File: config.mk
export PLATFORM = asap7
export DESIGN_NAME = seq_det_param
export DESIGN_NICKNAME = d
export VERILOG_FILES = /design/src/rtl/seq_det_pkg.sv /design/src/rtl/seq_det_sat_cnt.sv /design/src/rtl/seq_det_param.sv
export SDC_FILE = /design/constraint.sdc
export NUM_CORES = 1
export LEC_CHECK = 0
export BUFFER_PORTS_ARGS = -buffer_cell BUFx3_ASAP7_75t_R
export CAP_MARGIN = 40
export CORE_MARGIN = 2.5
export CORE_UTILIZATION = 41
export CORNER = TC
export CTS_CLUSTER_DIAMETER = 25
export DETAILED_ROUTE_END_ITERATION = 8
export HOLD_SLACK_MARGIN = 12.0
export PLACE_DENSITY = 0.74
export SETUP_SLACK_MARGIN = 2.0
export SLEW_MARGIN = 20
export SYNTH_ARGS = -nofsm -noshare
export SYNTH_HDL_FRONTEND = slang
export SYNTH_SLANG_ARGS = --single-unit
File: constraint.sdc
# times in ps, capacitances in fF
create_clock -name clk -period 260 [get_ports clk]
set_input_delay 65 -clock clk [delete_from_list [all_inputs] [get_ports clk]]
set_output_delay 65 -clock clk [all_outputs]
set_load 2 [all_outputs]
File: src/rtl/seq_det_pkg.sv
// Shared types and helpers for the parametrised serial sequence detector.
package seq_det_pkg;

  typedef enum {MODE_NONOVL = 0, MODE_OVL = 1} seq_mode_e;

  localparam int unsigned PAT_W_MAX = 32;
  localparam int unsigned CNT_W_MAX = 32;

  // Increment cnt, holding at 2^width-1 instead of wrapping.
  function automatic logic [CNT_W_MAX-1:0] sat_inc(input logic [CNT_W_MAX-1:0] cnt,
                                                   input int unsigned width);
    logic [CNT_W_MAX:0] lim;
    lim = ((CNT_W_MAX+1)'(1) << width) - 1'b1;
    return ({1'b0, cnt} >= lim) ? cnt : cnt + 1'b1;
  endfunction

endpackage

File: src/rtl/seq_det_sat_cnt.sv
// Saturating match counter: clr has priority over inc; holds at all-ones.
module seq_det_sat_cnt
  import seq_det_pkg::*;
#(
  parameter int unsigned CNT_W = 8
) (
  input  logic             clk,
  input  logic             rst,
  input  logic             clr,
  input  logic             inc,
  output logic [CNT_W-1:0] cnt
);

  logic [CNT_W_MAX-1:0] cnt_ext;

  assign cnt_ext = CNT_W_MAX'(cnt);

  always_ff @(posedge clk or negedge rst) begin
    if (!rst) begin
      cnt <= '0;
    end else if (clr) begin
      cnt <= '0;
    end else if (inc) begin
      cnt <= CNT_W'(sat_inc(cnt_ext, CNT_W));
    end
  end

endmodule

File: src/rtl/seq_det_param.sv
// Runtime-programmable PAT_W-bit serial pattern detector with overlap select
// and saturating match counter. Optional don't-care mask: SEQ_DET_MASK_EN.
module seq_det_param
  import seq_det_pkg::*;
#(
  parameter int unsigned PAT_W = 4,
  parameter int unsigned CNT_W = 8
) (
  input  logic             clk,
  input  logic             rst,
  input  logic             clr,
  input  logic             mode_ovl,
  input  logic [PAT_W-1:0] pat,
`ifdef SEQ_DET_MASK_EN
  input  logic [PAT_W-1:0] pat_mask,
`endif
  input  logic             in_valid,
  input  logic             in_d,
  output logic             dout,
  output logic             armed,
  output logic [CNT_W-1:0] match_cnt
);

  localparam int unsigned FILL_W = $clog2(PAT_W + 1);
  localparam logic [FILL_W-1:0] FILL_FULL = FILL_W'(PAT_W);
  localparam logic [FILL_W-1:0] FILL_NEAR = FILL_W'(PAT_W - 1);

  generate
    if (PAT_W < 2 || PAT_W > PAT_W_MAX) begin : g_bad_pat_w
      $error("seq_det_param: PAT_W out of range 2..32");
    end
    if (CNT_W < 1 || CNT_W > CNT_W_MAX) begin : g_bad_cnt_w
      $error("seq_det_param: CNT_W out of range 1..32");
    end
  endgenerate

  // Only the newest PAT_W-1 bits can contribute to a future window, so the
  // oldest bit of the PAT_W history is never stored.
  logic [PAT_W-2:0]  hist;
  logic [FILL_W-1:0] fill;
  logic [PAT_W-1:0]  hist_nx;
  logic [PAT_W-1:0]  cmp_mask;
  logic              match;
  seq_mode_e         mode;

`ifdef SEQ_DET_MASK_EN
  assign cmp_mask = pat_mask;
`else
  assign cmp_mask = '1;
`endif

  assign mode    = seq_mode_e'(mode_ovl);
  assign hist_nx = {hist, in_d};
  assign match   = in_valid && (fill >= FILL_NEAR) && (((hist_nx ^ pat) & cmp_mask) == '0);
  assign armed   = (fill == FILL_FULL);

  always_ff @(posedge clk or negedge rst) begin
    if (!rst) begin
      hist <= '0;
      fill <= '0;
      dout <= 1'b0;
    end else if (clr) begin
      hist <= '0;
      fill <= '0;
      dout <= 1'b0;
    end else if (in_valid) begin
      hist <= hist_nx[PAT_W-2:0];
      dout <= match;
      if (match && mode == MODE_NONOVL) begin
        fill <= '0;
      end else if (fill != FILL_FULL) begin
        fill <= fill + 1'b1;
      end
    end else begin
      dout <= 1'b0;
    end
  end

  seq_det_sat_cnt #(
    .CNT_W (CNT_W)
  ) u_cnt (
    .clk (clk),
    .rst (rst),
    .clr (clr),
    .inc (match),
    .cnt (match_cnt)
  );

endmodule
* After elaboration in Yosys (flattened, before gate mapping)
Cells that the tools add are included. W data, S select, Z words.
Word-level totals: word-level logic and storage cells 33, flip-flop bits (word level) 15
Cells by class: eq/ne operators 3, bitwise logic cells 1, $add $sub $neg 2, $lt $le $gt $ge 2, multiplexer cells 11, reductions and logical operators 10
Operators by type and width (count):
- $logic_not A32 Y1 | 1
- $mux W8 | 3
- $mux W3 | 6
- $add A8 B1 Y8 const B | 1
- $ge A8 B8 Y1 const B | 1
- $logic_not A4 Y1 | 1
- $reduce_and A2 Y1 | 2
- $reduce_bool A2 Y1 | 2
- $xor A4 B4 Y4 | 1
- $add A3 B1 Y3 const B | 1
- $eq A3 B3 Y1 const B | 1
- $ge A3 B2 Y1 const B | 1
- $logic_and A1 B1 Y1 | 3
- $ne A3 B3 Y1 const B | 1
- $reduce_bool A3 Y1 | 1
- $mux W1 | 2
- $ne A2 B2 Y1 const B | 1

* Logic depth before layout (Yosys ltp)
Gate-level depths: netlist of run 1.
depth after elaboration 7, gate-level depth with buffers 6, depth with buffers taken out 4

* Modules after synthesis
A second synthesis of run 1 with hierarchy kept.
Second synthesis, totals: cell total of the unflattened synthesis 104, area, all modules 13.953 um^2
By module, submodules not included:
- seq_det_param | area an instance 7.480 um^2, times used 1, seq. area each 2.654 um^2, cells each 59
- seq_det_sat_cnt | area an instance 6.474 um^2, times used 1, seq. area each 3.033 um^2, cells each 45

* Least setup slack after synthesis of run 1
No wires, ideal clock.
kind register to register, from reg fill[1], to reg u_cnt.cnt[6], period minus slack after synthesis 247.9 ps, data required time 251.5 ps, setup slack 12.1 ps, setup time 8.5 ps, data arrival time 239.4 ps, buffers on the path 0, stages on the path, launching flop included 5, cell sequence DFFASRHQNx1 OA21x2 OR4x2 OR5x1 OA211x2
Between the ends: longest elaborated chain between the ends 5
RTL lines:
- from (decl) | line seq_det_param.sv:40 | logic [FILL_W-1:0] fill;
- from (signal assigned) | line seq_det_param.sv:72 | fill <= fill + 1'b1;
- $ge A3 B2 Y1 | line seq_det_param.sv:54 | assign match = in_valid && (fill >= FILL_NEAR) && (((hist_nx ^ pat) & cmp_mask) == '0);
- $logic_and A1 B1 Y1 (2 in series) | line seq_det_param.sv:54
- $reduce_bool A2 Y1 (no source line)
- $reduce_and A2 Y1 (no source line)
- to (signal assigned) | line seq_det_sat_cnt.sv:24 | cnt <= CNT_W'(sat_inc(cnt_ext, CNT_W));
- to (decl) | line seq_det_sat_cnt.sv:11 | output logic [CNT_W-1:0] cnt
Every way passes these cells. A chain may end at the register's enable or synchronous reset.

* Worst setup path in the final report of run 1
from reg fill[0], to out armed
Between the ends: longest elaborated chain between the ends 1
RTL lines:
- $eq A3 B3 Y1 | line seq_det_param.sv:55 | assign armed = (fill == FILL_FULL);
- to (decl) | line seq_det_param.sv:20 | output logic armed,
Every way passes these cells.

==> impl_results.md, run 1 <==
- Run status: finished with violations
- Violations in the final reports: setup timing
- Core Region: 34.29 um^2
- Area delta synth->final: 30.85%
- Worst hold-check path type: in2async
- Detail Route Antenna Nets: 0
- Number of buffers added by the clock tree synthesis step: 3
- Maximum clock rate: 3677 MHz
- DRC violations left: 0
- Required time at the worst-slack endpoint: 195 ps
- Signal arrival time at the worst endpoint: 207 ps
- Overflow after GRT: 0
- Peak fanout along the critical path: 3
- Worst-skew pair later-pin latency: 44 ps
- Post-Route Skew: 3.685 ps
- Placer Congestion: 0.4909
- Critical path type: reg2out
- Normalized max-slew margin: 0.8077
- Unrepaired setup endpoints after global routing: true
- Final min period: 272.0 ps
- LEAKAGE: 0.01583 uW
- Final slew viol count: 0
- Areal power density over the cells: 7944 mW/mm^2
- Combinational family with the most area after synthesis: simple AND/OR/NAND/NOR gates
- Global routing usage summed across all routing layers: 0.03425
- Worst Hold Margin: 13.95 ps
- VDD IR-drop max: 2.137 mV
- H-tree Lvls: 1
- M4 WL: 34 um
- Cell variety after synth: 30
- Flop and latch count out of synthesis: 15
- Die W: 11.10 um
- Via count: 1222
- Wire length of the first global-routing pass: 548 um
- Total Nets Final: 169
- Cell accounting for the most synthesized area: DFFASRHQNx1_ASAP7_75t_R
- Die Height: 11.10 um
- Count of warnings emitted by yosys: 1
- Number of antenna diodes: 0
- Share of synthesized registers carrying an async set or reset: 1.000
- Total length of routed wires: 336 um
- Pin count of the biggest net entering global routing: 16
- Share of synthesized cell area in and, or, nand and nor gates: 0.2722
- Via-per-instance ratio: 6.110
- Netlist area before placement: 15.27 um^2
- Std cell rows: 21
- Clock tree root driver cell: BUFx2_ASAP7_75t_R
- Maximum Capacitance Violations: 0
- TritonCTS clock tree: done
- Number of global-route vias before repair: 1181
- Slack of the worst reg-to-reg path: -0.2 ps
- WL M3: 168 um
- Post-synthesis share of cell area spent on full adders, half adders and majority gates: 0
- Endpoint type of the worst setup path: output port
- Area share of the largest cell type after synthesis: 0.3725
- Largest cells by area after synthesis: DFFASRHQNx1_ASAP7_75t_R, OR3x1_ASAP7_75t_R, OA211x2_ASAP7_75t_R, INVx1_ASAP7_75t_R, AO31x2_ASAP7_75t_R
- Share of final-layout standard cells stronger than drive strength 1: 0.4557
- M2 Wirelength: 114 um
- Clock-pin transition on the worst setup and hold timing paths: 30 ps
- Sequential-to-total area share from yosys stat: 0.3725
- Element type at the critical path start: flip-flop
- Post-synthesis xor/xnor area fraction: 0.06304
- Number of buffers inserted by port buffering: 19
- Total cell area at the placement stage: 19.07 um^2
- Post-Layout Inst Area: 19.97 um^2
- Total half-perimeter wirelength after legalization and detailed placement: 260.5 um
- Least setup slack across all paths after layout: -11.97 ps
- Total Power: 158.7 uW
- Routed len/inst: 1.680 um
- TritonCTS Sinks: 15
- Iteration count of the initial detailed-routing pass: 4
- Worst-Margin Slew: 61.53 ps
- # setup viols final: 2
- Area enclosed by the die boundary: 123.2 um^2
- Compound-Gate Fraction of Synth Area: 0.2044
- Initial cell density of the core: 0.4451
- Most used DFF post-synth: DFFASRHQNx1_ASAP7_75t_R
- Synth Instances: 113
- Final hold violations: 0
- Drt first-iter violations: 42
- I/O pin total: 20
- Part of the cycle the worst path needs: 1.046
- Number of hold buffers added after CTS: 0
- Synth Area per Inst: 0.1351 um^2
- Leading cell type by number of instances after synthesis: INVx1_ASAP7_75t_R
- Post-synth top cells: INVx1_ASAP7_75t_R, DFFASRHQNx1_ASAP7_75t_R, OR3x1_ASAP7_75t_R, OA211x2_ASAP7_75t_R
- Bufs on Longest Clock Path: 2
critical path: stages, from the launching register on:
cell	delay (ps)
DFFASRHQNx1_ASAP7_75t_R	69
BUFx3_ASAP7_75t_R	25
INVx2_ASAP7_75t_R	8
OR3x1_ASAP7_75t_R	31
INVx1_ASAP7_75t_R	10
BUFx3_ASAP7_75t_R	19
worst paths after layout:
| check | start | end | depth (start not counted) |
|---|---|---|---|
| worst max register to register | hist[1]$_DFFE_PN0P_ | u_cnt.cnt[6]$_DFFE_PN0P_ | 4 |
| worst min register to register | u_cnt.cnt[5]$_DFFE_PN0P_ | u_cnt.cnt[5]$_DFFE_PN0P_ | 2 |
| worst max-delay path | fill[0]$_DFFE_PN0P_ | armed | 5 |
| worst min-delay path | rst | u_cnt.cnt[5]$_DFFE_PN0P_ | 1 |
| max in group asynchronous | rst | u_cnt.cnt[1]$_DFFE_PN0P_ | 1 |
| min in group clk | in_d | hist[0]$_DFFE_PN0P_ | 2 |
sequential cells by signal, indices dropped and copies added (netlist names):
signal     cells
fill           3
hist           3
dout           1
u_cnt.cnt      8
timing repair:
| item | CTS | global route |
|---|---|---|
| setup buffers | 2 | 3 |
| endpoints found under the setup margin | 4 | 4 |
| pin swaps | 2 | 3 |
| gates resized for setup | 2 | 1 |
power breakdown:
part | total (uW) | switching (uW) | internal [uW]
Combinational | 53.9 | 25.8 | 28.1
Sequential | 53.0 | 4.50 | 48.5
Clock | 51.7 | 23.7 | 28.0
cells in the final DEF, fill, tap and decap left out, types with 3 or more instances in the layout:
cell / instances
BUFx3_ASAP7_75t_R: 31
INVx1_ASAP7_75t_R: 16
DFFASRHQNx1_ASAP7_75t_R: 15
TIEHIx1_ASAP7_75t_R: 15
OR3x1_ASAP7_75t_R: 10
OA211x2_ASAP7_75t_R: 7
AND3x1_ASAP7_75t_R: 5
NAND2x1_ASAP7_75t_R: 5
OA21x2_ASAP7_75t_R: 5
NOR2x1_ASAP7_75t_R: 5
XOR2x2_ASAP7_75t_R: 4
INVx2_ASAP7_75t_R: 3
OR4x2_ASAP7_75t_R: 3
AO21x1_ASAP7_75t_R: 3
AO32x1_ASAP7_75t_R: 3
OR2x2_ASAP7_75t_R: 3
AO31x2_ASAP7_75t_R: 3
BUFx2_ASAP7_75t_R: 3
logic make-up (layout without fill, tap and decap cells):
| group | count (synthesis) | after routing |
|---|---|---|
| other | 1 | 15 |
| buffers and inverters | 24 | 55 |
| XOR/XNOR | 6 | 6 |
| AND/OR/NAND/NOR | 43 | 43 |
| flip-flops | 15 | 15 |
| AO/OA/AOI/OAI | 24 | 24 |
per-layer routing:
metal,global-route usage,vias up,share of wire
M1,-,475,-
M2,0.07058,659,0.34
M3,0.06652,72,0.50
M4,0.01568,16,0.10
M5,0.01433,0,0.057
M6,0,0,0
M7,0,-,0
per-stage QoR:
stage          utilization  std cells  setup WS, ps  TNS (ps)
2_1_floorplan            -        127         12.07         0
3_3_place_gp        0.5561        191        -3.274    -9.421
3_5_place_dp        0.5561        191        -4.532    -13.70
4_1_cts             0.5744        197        -15.54    -15.54
5_1_grt             0.5825        200        -19.60    -21.37
6_report            0.5825        200        -11.97    -12.22
layout make-up:
| class | count | area, um^2 |
|---|---|---|
| Clock buffer | 4 | 0.4228 |
| Fill cell | 183 | 14.32 |
| Inverter | 19 | 0.8748 |
| Multi-Input combinational cell | 73 | 8.252 |
| Sequential cell | 15 | 5.686 |
| Tap cell | 42 | 1.225 |
| Tie cell | 15 | 0.6561 |
| Timing Repair Buffer | 32 | 2.858 |
No activity file was read; power rests on OpenSTA's default activity.
==> inputs of run 2 (changes only) <==
--- a/config.mk
+++ b/config.mk
@@ -7,6 +7,7 @@
 export LEC_CHECK = 0
 export BUFFER_PORTS_ARGS = -buffer_cell BUFx3_ASAP7_75t_R
 export CAP_MARGIN = 40
+export CORE_ASPECT_RATIO = 0.6
 export CORE_MARGIN = 2.5
 export CORE_UTILIZATION = 41
 export CORNER = TC
==> run 2 against run 1 <==
  * The run still ends with setup timing unresolved
  * Non-clock buffer count rose by 9
  * Die area rose by 1.6%
  * Via count rose by 8.2%
  * Critical path type unchanged
  * Critical endpoint unchanged
  * Highest routed layer unchanged
==> impl_results.md, run 2 (synthesis gave the netlist of run 1 again) <==
- Share of final-layout standard cells stronger than drive strength 1: 0.4910 (+0.03532)
- TritonCTS Sinks: 15 (unchanged)
- VDD IR-drop max: 2.035 mV (-4.8%)
- TritonCTS clock tree: done
- Worst-Margin Slew: 87.20 ps (+25.67 ps)
- Least setup slack across all paths after layout: -6.126 ps (+5.846 ps)
- Normalized max-slew margin: 0.7275 (-0.08022)
- Critical path type: reg2out
- Clock-pin transition on the worst setup and hold timing paths: 28 ps (-2 ps)
- DRC violations left: 0 (unchanged)
- Element type at the critical path start: flip-flop
- Pre-CTS setup slack: -4.623 ps (-0.09096 ps)
- Maximum Capacitance Violations: 0 (unchanged)
- Core Region: 33.83 um^2 (-1.4%)
- Overflow after GRT: 0 (unchanged)
- Routed len/inst: 1.910 um (+14%)
- Worst Hold Margin: 28.89 ps (+14.94 ps)
- Number of buffers inserted by port buffering: 19 (unchanged)
- I/O pin total: 20 (unchanged)
- Via count: 1322 (+8.2%)
- Registers with the most flip-flops: u_cnt.cnt x8, fill x3, hist x3
- Placer Congestion: 0.5438 (+11%)
- Pin count of the biggest net entering global routing: 16 (unchanged)
- Final hold violations: 0 (unchanged)
- Unrepaired setup endpoints after global routing: true
- Worst hold-check path type: in2async
- Setup TNS: -6.126 ps (+6.091 ps)
- Areal power density over the cells: 8054 mW/mm^2 (+1.4%)
- Global routing usage summed across all routing layers: 0.03729 (+0.003040)
- Die W: 12.88 um (+16%)
- Placed instance count: 184 (-3.7%)
- Wire length of the first global-routing pass: 598 um (+9.1%)
- Number of antenna diodes: 0 (unchanged)
- Most used cells in the layout excluding fill and tap cells: BUFx3_ASAP7_75t_R, INVx1_ASAP7_75t_R, DFFASRHQNx1_ASAP7_75t_R, TIEHIx1_ASAP7_75t_R, OR3x1_ASAP7_75t_R
- Peak fanout along the critical path: 4 (+1)
- Clock tree root driver cell: BUFx2_ASAP7_75t_R
- Die Height: 9.726 um (-12%)
- Leading cell type in the layout, fill and taps excluded: BUFx3_ASAP7_75t_R
- Register with the highest flop count: u_cnt.cnt
- Drt first-iter violations: 39 (-7.1%)
- # setup viols final: 1 (-1)
- Total length of routed wires: 380 um (+13%)
- Area enclosed by the die boundary: 125.2 um^2 (+1.6%)
- Maximum clock rate: 3758 MHz (+2.2%)
- Post-Route Skew: 4.262 ps (+0.5774 ps)
- H-tree Lvls: 1 (unchanged)
- Total half-perimeter wirelength after legalization and detailed placement: 287.2 um (+10%)
- Run status: finished with violations
- Via-per-instance ratio: 6.643 (+8.7%)
- Initial cell density of the core: 0.4513 (+0.006133)
- Final min period: 266.1 ps (-5.846 ps)
- Part of the cycle the worst path needs: 1.024 (-0.02249)
- Iteration count of the initial detailed-routing pass: 2 (-2)
- Final std cells w/o fill: 199 (-0.50%)
- Endpoint type of the worst setup path: output port
- Number of flip-flops in the largest register: 8 (unchanged)
- Signal arrival time at the worst endpoint: 201 ps (-6 ps)
- Required time at the worst-slack endpoint: 195 ps (about the same)
- Detail Route Antenna Nets: 0 (unchanged)
- Total Power: 164.4 uW (+3.6%)
- Worst-skew pair later-pin latency: 45 ps (about the same)
- Number of buffers added by the clock tree synthesis step: 3 (unchanged)
- Std cell rows: 16 (-24%)
- Number of global-route vias before repair: 1183 (+0.17%)
- Area delta synth->final: 33.72%
- Violations in the final reports: setup timing
- Final slew viol count: 0 (unchanged)
- Bufs on Longest Clock Path: 2 (unchanged)
- LEAKAGE: 0.01722 uW (+8.8%)
- Total Nets Final: 178 (+5.3%)
[run 2: cell types whose count changed in the layout (fill, tap and decap cells not counted)]
cell	change
INVx1_ASAP7_75t_R	-1
BUFx2_ASAP7_75t_R	+1
INVx2_ASAP7_75t_R	+1
BUFx3_ASAP7_75t_R	+9
BUFx6f_ASAP7_75t_R	-1
[run 2: report_power, final]
group	total, uW	internal [uW]	switching (uW)
Clock	51.4	27.9	23.5
Sequential	52.5	48.5	3.94
Combinational	60.5	31.9	28.6
[run 2: critical path: stages (launching register included)]
cell	delay (ps)
DFFASRHQNx1_ASAP7_75t_R	68
BUFx3_ASAP7_75t_R	28
OR3x1_ASAP7_75t_R	31
INVx1_ASAP7_75t_R	11
BUFx3_ASAP7_75t_R	19
[run 2: layer usage]
metal | vias to the layer above | wire length, um | GRT usage
M4 | 17 | 54 | 0.02417
M6 | 0 | 0 | 0
M3 | 97 | 181 | 0.06957
M5 | 0 | 12 | 0.008640
M7 | - | 0 | 0
M1 | 493 | - | -
M2 | 715 | 132 | 0.07967
[run 2: worst paths after layout]
kind	from	to	slack (ps)	depth (start not counted)
max in group asynchronous	rst	fill[2]$_DFFE_PN0P_	212	2
hold / removal	rst	fill[1]$_DFFE_PN0P_	29	2
hold reg to reg	u_cnt.cnt[5]$_DFFE_PN0P_	u_cnt.cnt[5]$_DFFE_PN0P_	76	2
setup reg to reg	hist[1]$_DFFE_PN0P_	u_cnt.cnt[6]$_DFFE_PN0P_	0.3	4
setup / recovery	fill[2]$_DFFE_PN0P_	armed	-6	4
min in group clk	in_d	hist[0]$_DFFE_PN0P_	50	2
[run 2: layout make-up]
class                   count  area, um^2
repair buffers             41       3.572
flip-flops and latches     15       5.686
multi-input cells          73       8.252
tie cells                  15      0.6561
well taps                  32      0.9331
fillers                   181       13.41
clock buffers               4      0.4228
inverters                  19      0.8894
[run 2: stage by stage]
step,instance area [um^2],util
3_3_place_gp,18.98,0.5612
3_5_place_dp,18.98,0.5612
5_1_grt,20.41,0.6034
2_1_floorplan,15.88,-
4_1_cts,19.97,0.5905
6_report,20.41,0.6034
[run 2: what timing repair did]
item	CTS	global route
hold buffers	0	1
setup buffers	6	4
endpoints found under the setup margin	5	6
pin swaps	6	2
endpoints found under the hold margin	0	2
resized for setup	3	1
==> inputs of run 3 (changes only) <==
--- a/config.mk
+++ b/config.mk
@@ -15,7 +15,7 @@
 export DETAILED_ROUTE_END_ITERATION = 8
 export HOLD_SLACK_MARGIN = 12.0
 export PLACE_DENSITY = 0.74
-export SETUP_SLACK_MARGIN = 2.0
+export SETUP_SLACK_MARGIN = 50.0
 export SLEW_MARGIN = 20
 export SYNTH_ARGS = -nofsm -noshare
 export SYNTH_HDL_FRONTEND = slang
==> run 3 against run 2 <==
  * The run still ends with setup timing unresolved
  * Clock skew is 0.12 ps lower
  * Global-route usage is essentially flat
  * Clock power grew 3%
  * Critical endpoint unchanged
  * Largest cell class unchanged
  * Largest power group unchanged
==> impl_results.md, run 3 (synthesis gave the netlist of run 1 again) <==
- Final slew viol count: 0 (unchanged)
- Net Sw Power: 58.77 uW (+5.0%)
- Run status: finished with violations
- Leading cell type in the layout, fill and taps excluded: BUFx3_ASAP7_75t_R
- Pin count of the biggest net entering global routing: 16 (unchanged)
- Max incr delay on CP: 64 ps (-4 ps)
- Number of buffers added by the clock tree synthesis step: 3 (unchanged)
- Worst path bufs/invs: 4 (+1)
- TritonCTS clock tree: done
- Relative contribution of sequential cells to total power: 0.307 (-0.012)
- Most used cells in the layout excluding fill and tap cells: BUFx3_ASAP7_75t_R, DFFASRHQNx1_ASAP7_75t_R, TIEHIx1_ASAP7_75t_R
- Number of fill cells in the layout: 154 (-15%)
- Final min period: 269.7 ps (+3.616 ps)
- Peak fanout along the critical path: 4 (unchanged)
- CP top delay family: flip-flops
- Worst hold-check path type: in2async
- Die W: 12.88 um (unchanged)
- R2r worst-path depth: 5 (+1)
- Switching share of power: 0.3402 (about the same)
- Clock share of power: 0.306 (-0.007)
- Total length of routed wires: 387 um (+1.8%)
- Worst-path cell with the longest stage delay: DFFASRHQNx1_ASAP7_75t_R
- Iteration count of the initial detailed-routing pass: 4 (+2)
- Number of antenna diodes: 0 (unchanged)
- H-tree Lvls: 1 (unchanged)
- Overflow after GRT: 0 (unchanged)
- Global routing usage summed across all routing layers: 0.03749 (+0.0002020)
- Dominant cell type by count on the critical path: BUFx3_ASAP7_75t_R
- Areal power density over the cells: 7814 mW/mm^2 (-3.0%)
- Capturing point of the worst reg2reg path: fill[1]$_DFFE_PN0P_
- Number of buffers inserted by port buffering: 19 (unchanged)
- Register with the highest flop count: u_cnt.cnt
- Std cell rows: 16 (unchanged)
- TritonCTS Sinks: 15 (unchanged)
- Routed len/inst: 1.825 um (-4.4%)
- Worst-skew pair later-pin latency: 46 ps (about the same)
- Number of flip-flops in the largest register: 8 (unchanged)
- Power Internal: 113.9 uW (+5.1%)
- Via-per-instance ratio: 6.420 (-3.4%)
- Total Power: 172.7 uW (+5.1%)
- Normalized max-slew margin: 0.8147 (+0.08716)
- Clock tree root driver cell: BUFx2_ASAP7_75t_R
- Start of the worst register-to-register path: hist[1]$_DFFE_PN0P_
- LEAKAGE: 0.02083 uW (+21%)
- Share of final-layout standard cells stronger than drive strength 1: 0.5389 (+0.04787)
- Number of global-route vias before repair: 1223 (+3.4%)
- Part of the cycle the worst path needs: 1.037 (+0.01391)
- Maximum clock rate: 3707 MHz (-1.3%)
- Total Nets Final: 191 (+7.3%)
- Element type at the critical path start: flip-flop
- Die Height: 9.726 um (unchanged)
- Required time at the worst-slack endpoint: 195 ps (about the same)
- Detail Route Antenna Nets: 0 (unchanged)
- Placer Congestion: 0.5477 (+0.72%)
- Wire length of the first global-routing pass: 601 um (+0.50%)
- Cells along the critical path: BUFx3 -> INVx2 -> OR3x1 -> INVx1 -> BUFx3
- Critical path type: reg2out
- Final hold violations: 0 (unchanged)
- Core Region: 33.83 um^2 (unchanged)
- Worst Hold Margin: 27.60 ps (-1.292 ps)
- Area delta synth->final: 44.80%
- Worst-Margin Slew: 59.30 ps (-27.89 ps)
- Via count: 1361 (+3.0%)
- Maximum Capacitance Violations: 0 (unchanged)
- # setup viols final: 1 (unchanged)
- DRC violations left: 0 (unchanged)
- Initial cell density of the core: 0.4513 (unchanged)
- Proportion of power drawn by combinational gates: 0.387 (+0.019)
- Endpoint type of the worst setup path: output port
- VDD IR-drop max: 2.697 mV (+33%)
- Total half-perimeter wirelength after legalization and detailed placement: 278.2 um (-3.1%)
- Area enclosed by the die boundary: 125.2 um^2 (unchanged)
- Area used by multi-input combinational logic: 8.427 um^2 (+2.1%)
- Unrepaired setup endpoints after global routing: true
- Bufs on Longest Clock Path: 2 (unchanged)
- Slack of the worst reg-to-reg path: 2 ps (about the same)
- Least setup slack across all paths after layout: -9.742 ps (-3.616 ps)
- I/O pin total: 20 (unchanged)
- Violations in the final reports: setup timing
- Drt first-iter violations: 37 (-5.1%)
- Post-Route Skew: 4.140 ps (-0.1224 ps)
- Registers with the most flip-flops: u_cnt.cnt x8, fill x3, hist x3
- Signal arrival time at the worst endpoint: 205 ps (+4 ps)
- Register area: 5.686 um^2 (unchanged)
- Clock-pin transition on the worst setup and hold timing paths: 31 ps (+4 ps)
-- run 3: worst max path at each step --
stage | startpoint | end | slack (ps) | depth (start not counted)
final | fill[1]$_DFFE_PN0P_ | armed | -10 | 5
after global routing | fill[1]$_DFFE_PN0P_ | armed | -18 | 5
after CTS | fill[1]$_DFFE_PN0P_ | armed | -8 | 5
after detailed placement | pat[2] | u_cnt.cnt[6]$_DFFE_PN0P_ | -8 | 5
after global placement | pat[2] | u_cnt.cnt[6]$_DFFE_PN0P_ | -3 | 5
after floorplan | fill[0]$_DFFE_PN0P_ | u_cnt.cnt[6]$_DFFE_PN0P_ | 12 | 5
-- run 3: cell type report --
cell class                      instances  share of cell area
Tie cell                               15             0.02968
Tap cell                               32             0.04222
Clock buffer                            4             0.01913
Inverter                               19             0.04156
Sequential cell                        15              0.2573
Multi-Input combinational cell         73              0.3813
Timing Repair Buffer                   54              0.2289
-- run 3: per-stage QoR --
step	instance area, um^2	setup slack (ps)	util	cells	setup TNS (ps)
after floorplan	16.17	12.38	-	127	0
after global placement	19.00	-2.534	0.5616	182	-6.472
after detailed placement	19.00	-8.488	0.5616	182	-21.95
after CTS	21.62	-7.844	0.6392	207	-7.844
after global routing	22.10	-18.27	0.6534	212	-26.02
final	22.10	-9.742	0.6534	212	-9.742
-- run 3: routing by layer --
| metal | track usage | up-vias | wire length [um] |
|---|---|---|---|
| M4 | 0.02831 | 18 | 56 |
| M6 | 0 | 0 | 0 |
| M2 | 0.08004 | 723 | 140 |
| M5 | 0.006400 | 0 | 5 |
| M3 | 0.06862 | 101 | 185 |
| M7 | 0 | - | 0 |
| M1 | - | 519 | - |
-- run 3: timing repair --
item | CTS | global route
resized for setup | 9 | 1
hold endpoints to repair | 0 | 9
hold buffers | 0 | 1
setup buffers | 21 | 4
setup endpoints to repair | 21 | 21
pin swaps | 15 | 11
cloned | 0 | 0
-- run 3: power groups by stage --
stage | clock (uW) | sequential, uW | combinational (uW)
2_1_floorplan | 0 | 56.1 | 32.4
3_3_place_gp | 0 | 55.1 | 49.1
3_5_place_dp | 0 | 55.3 | 49.8
4_1_cts | 52.3 | 53.0 | 64.4
5_1_grt | 55.6 | 53.4 | 69.6
6_report | 52.8 | 53.0 | 66.9
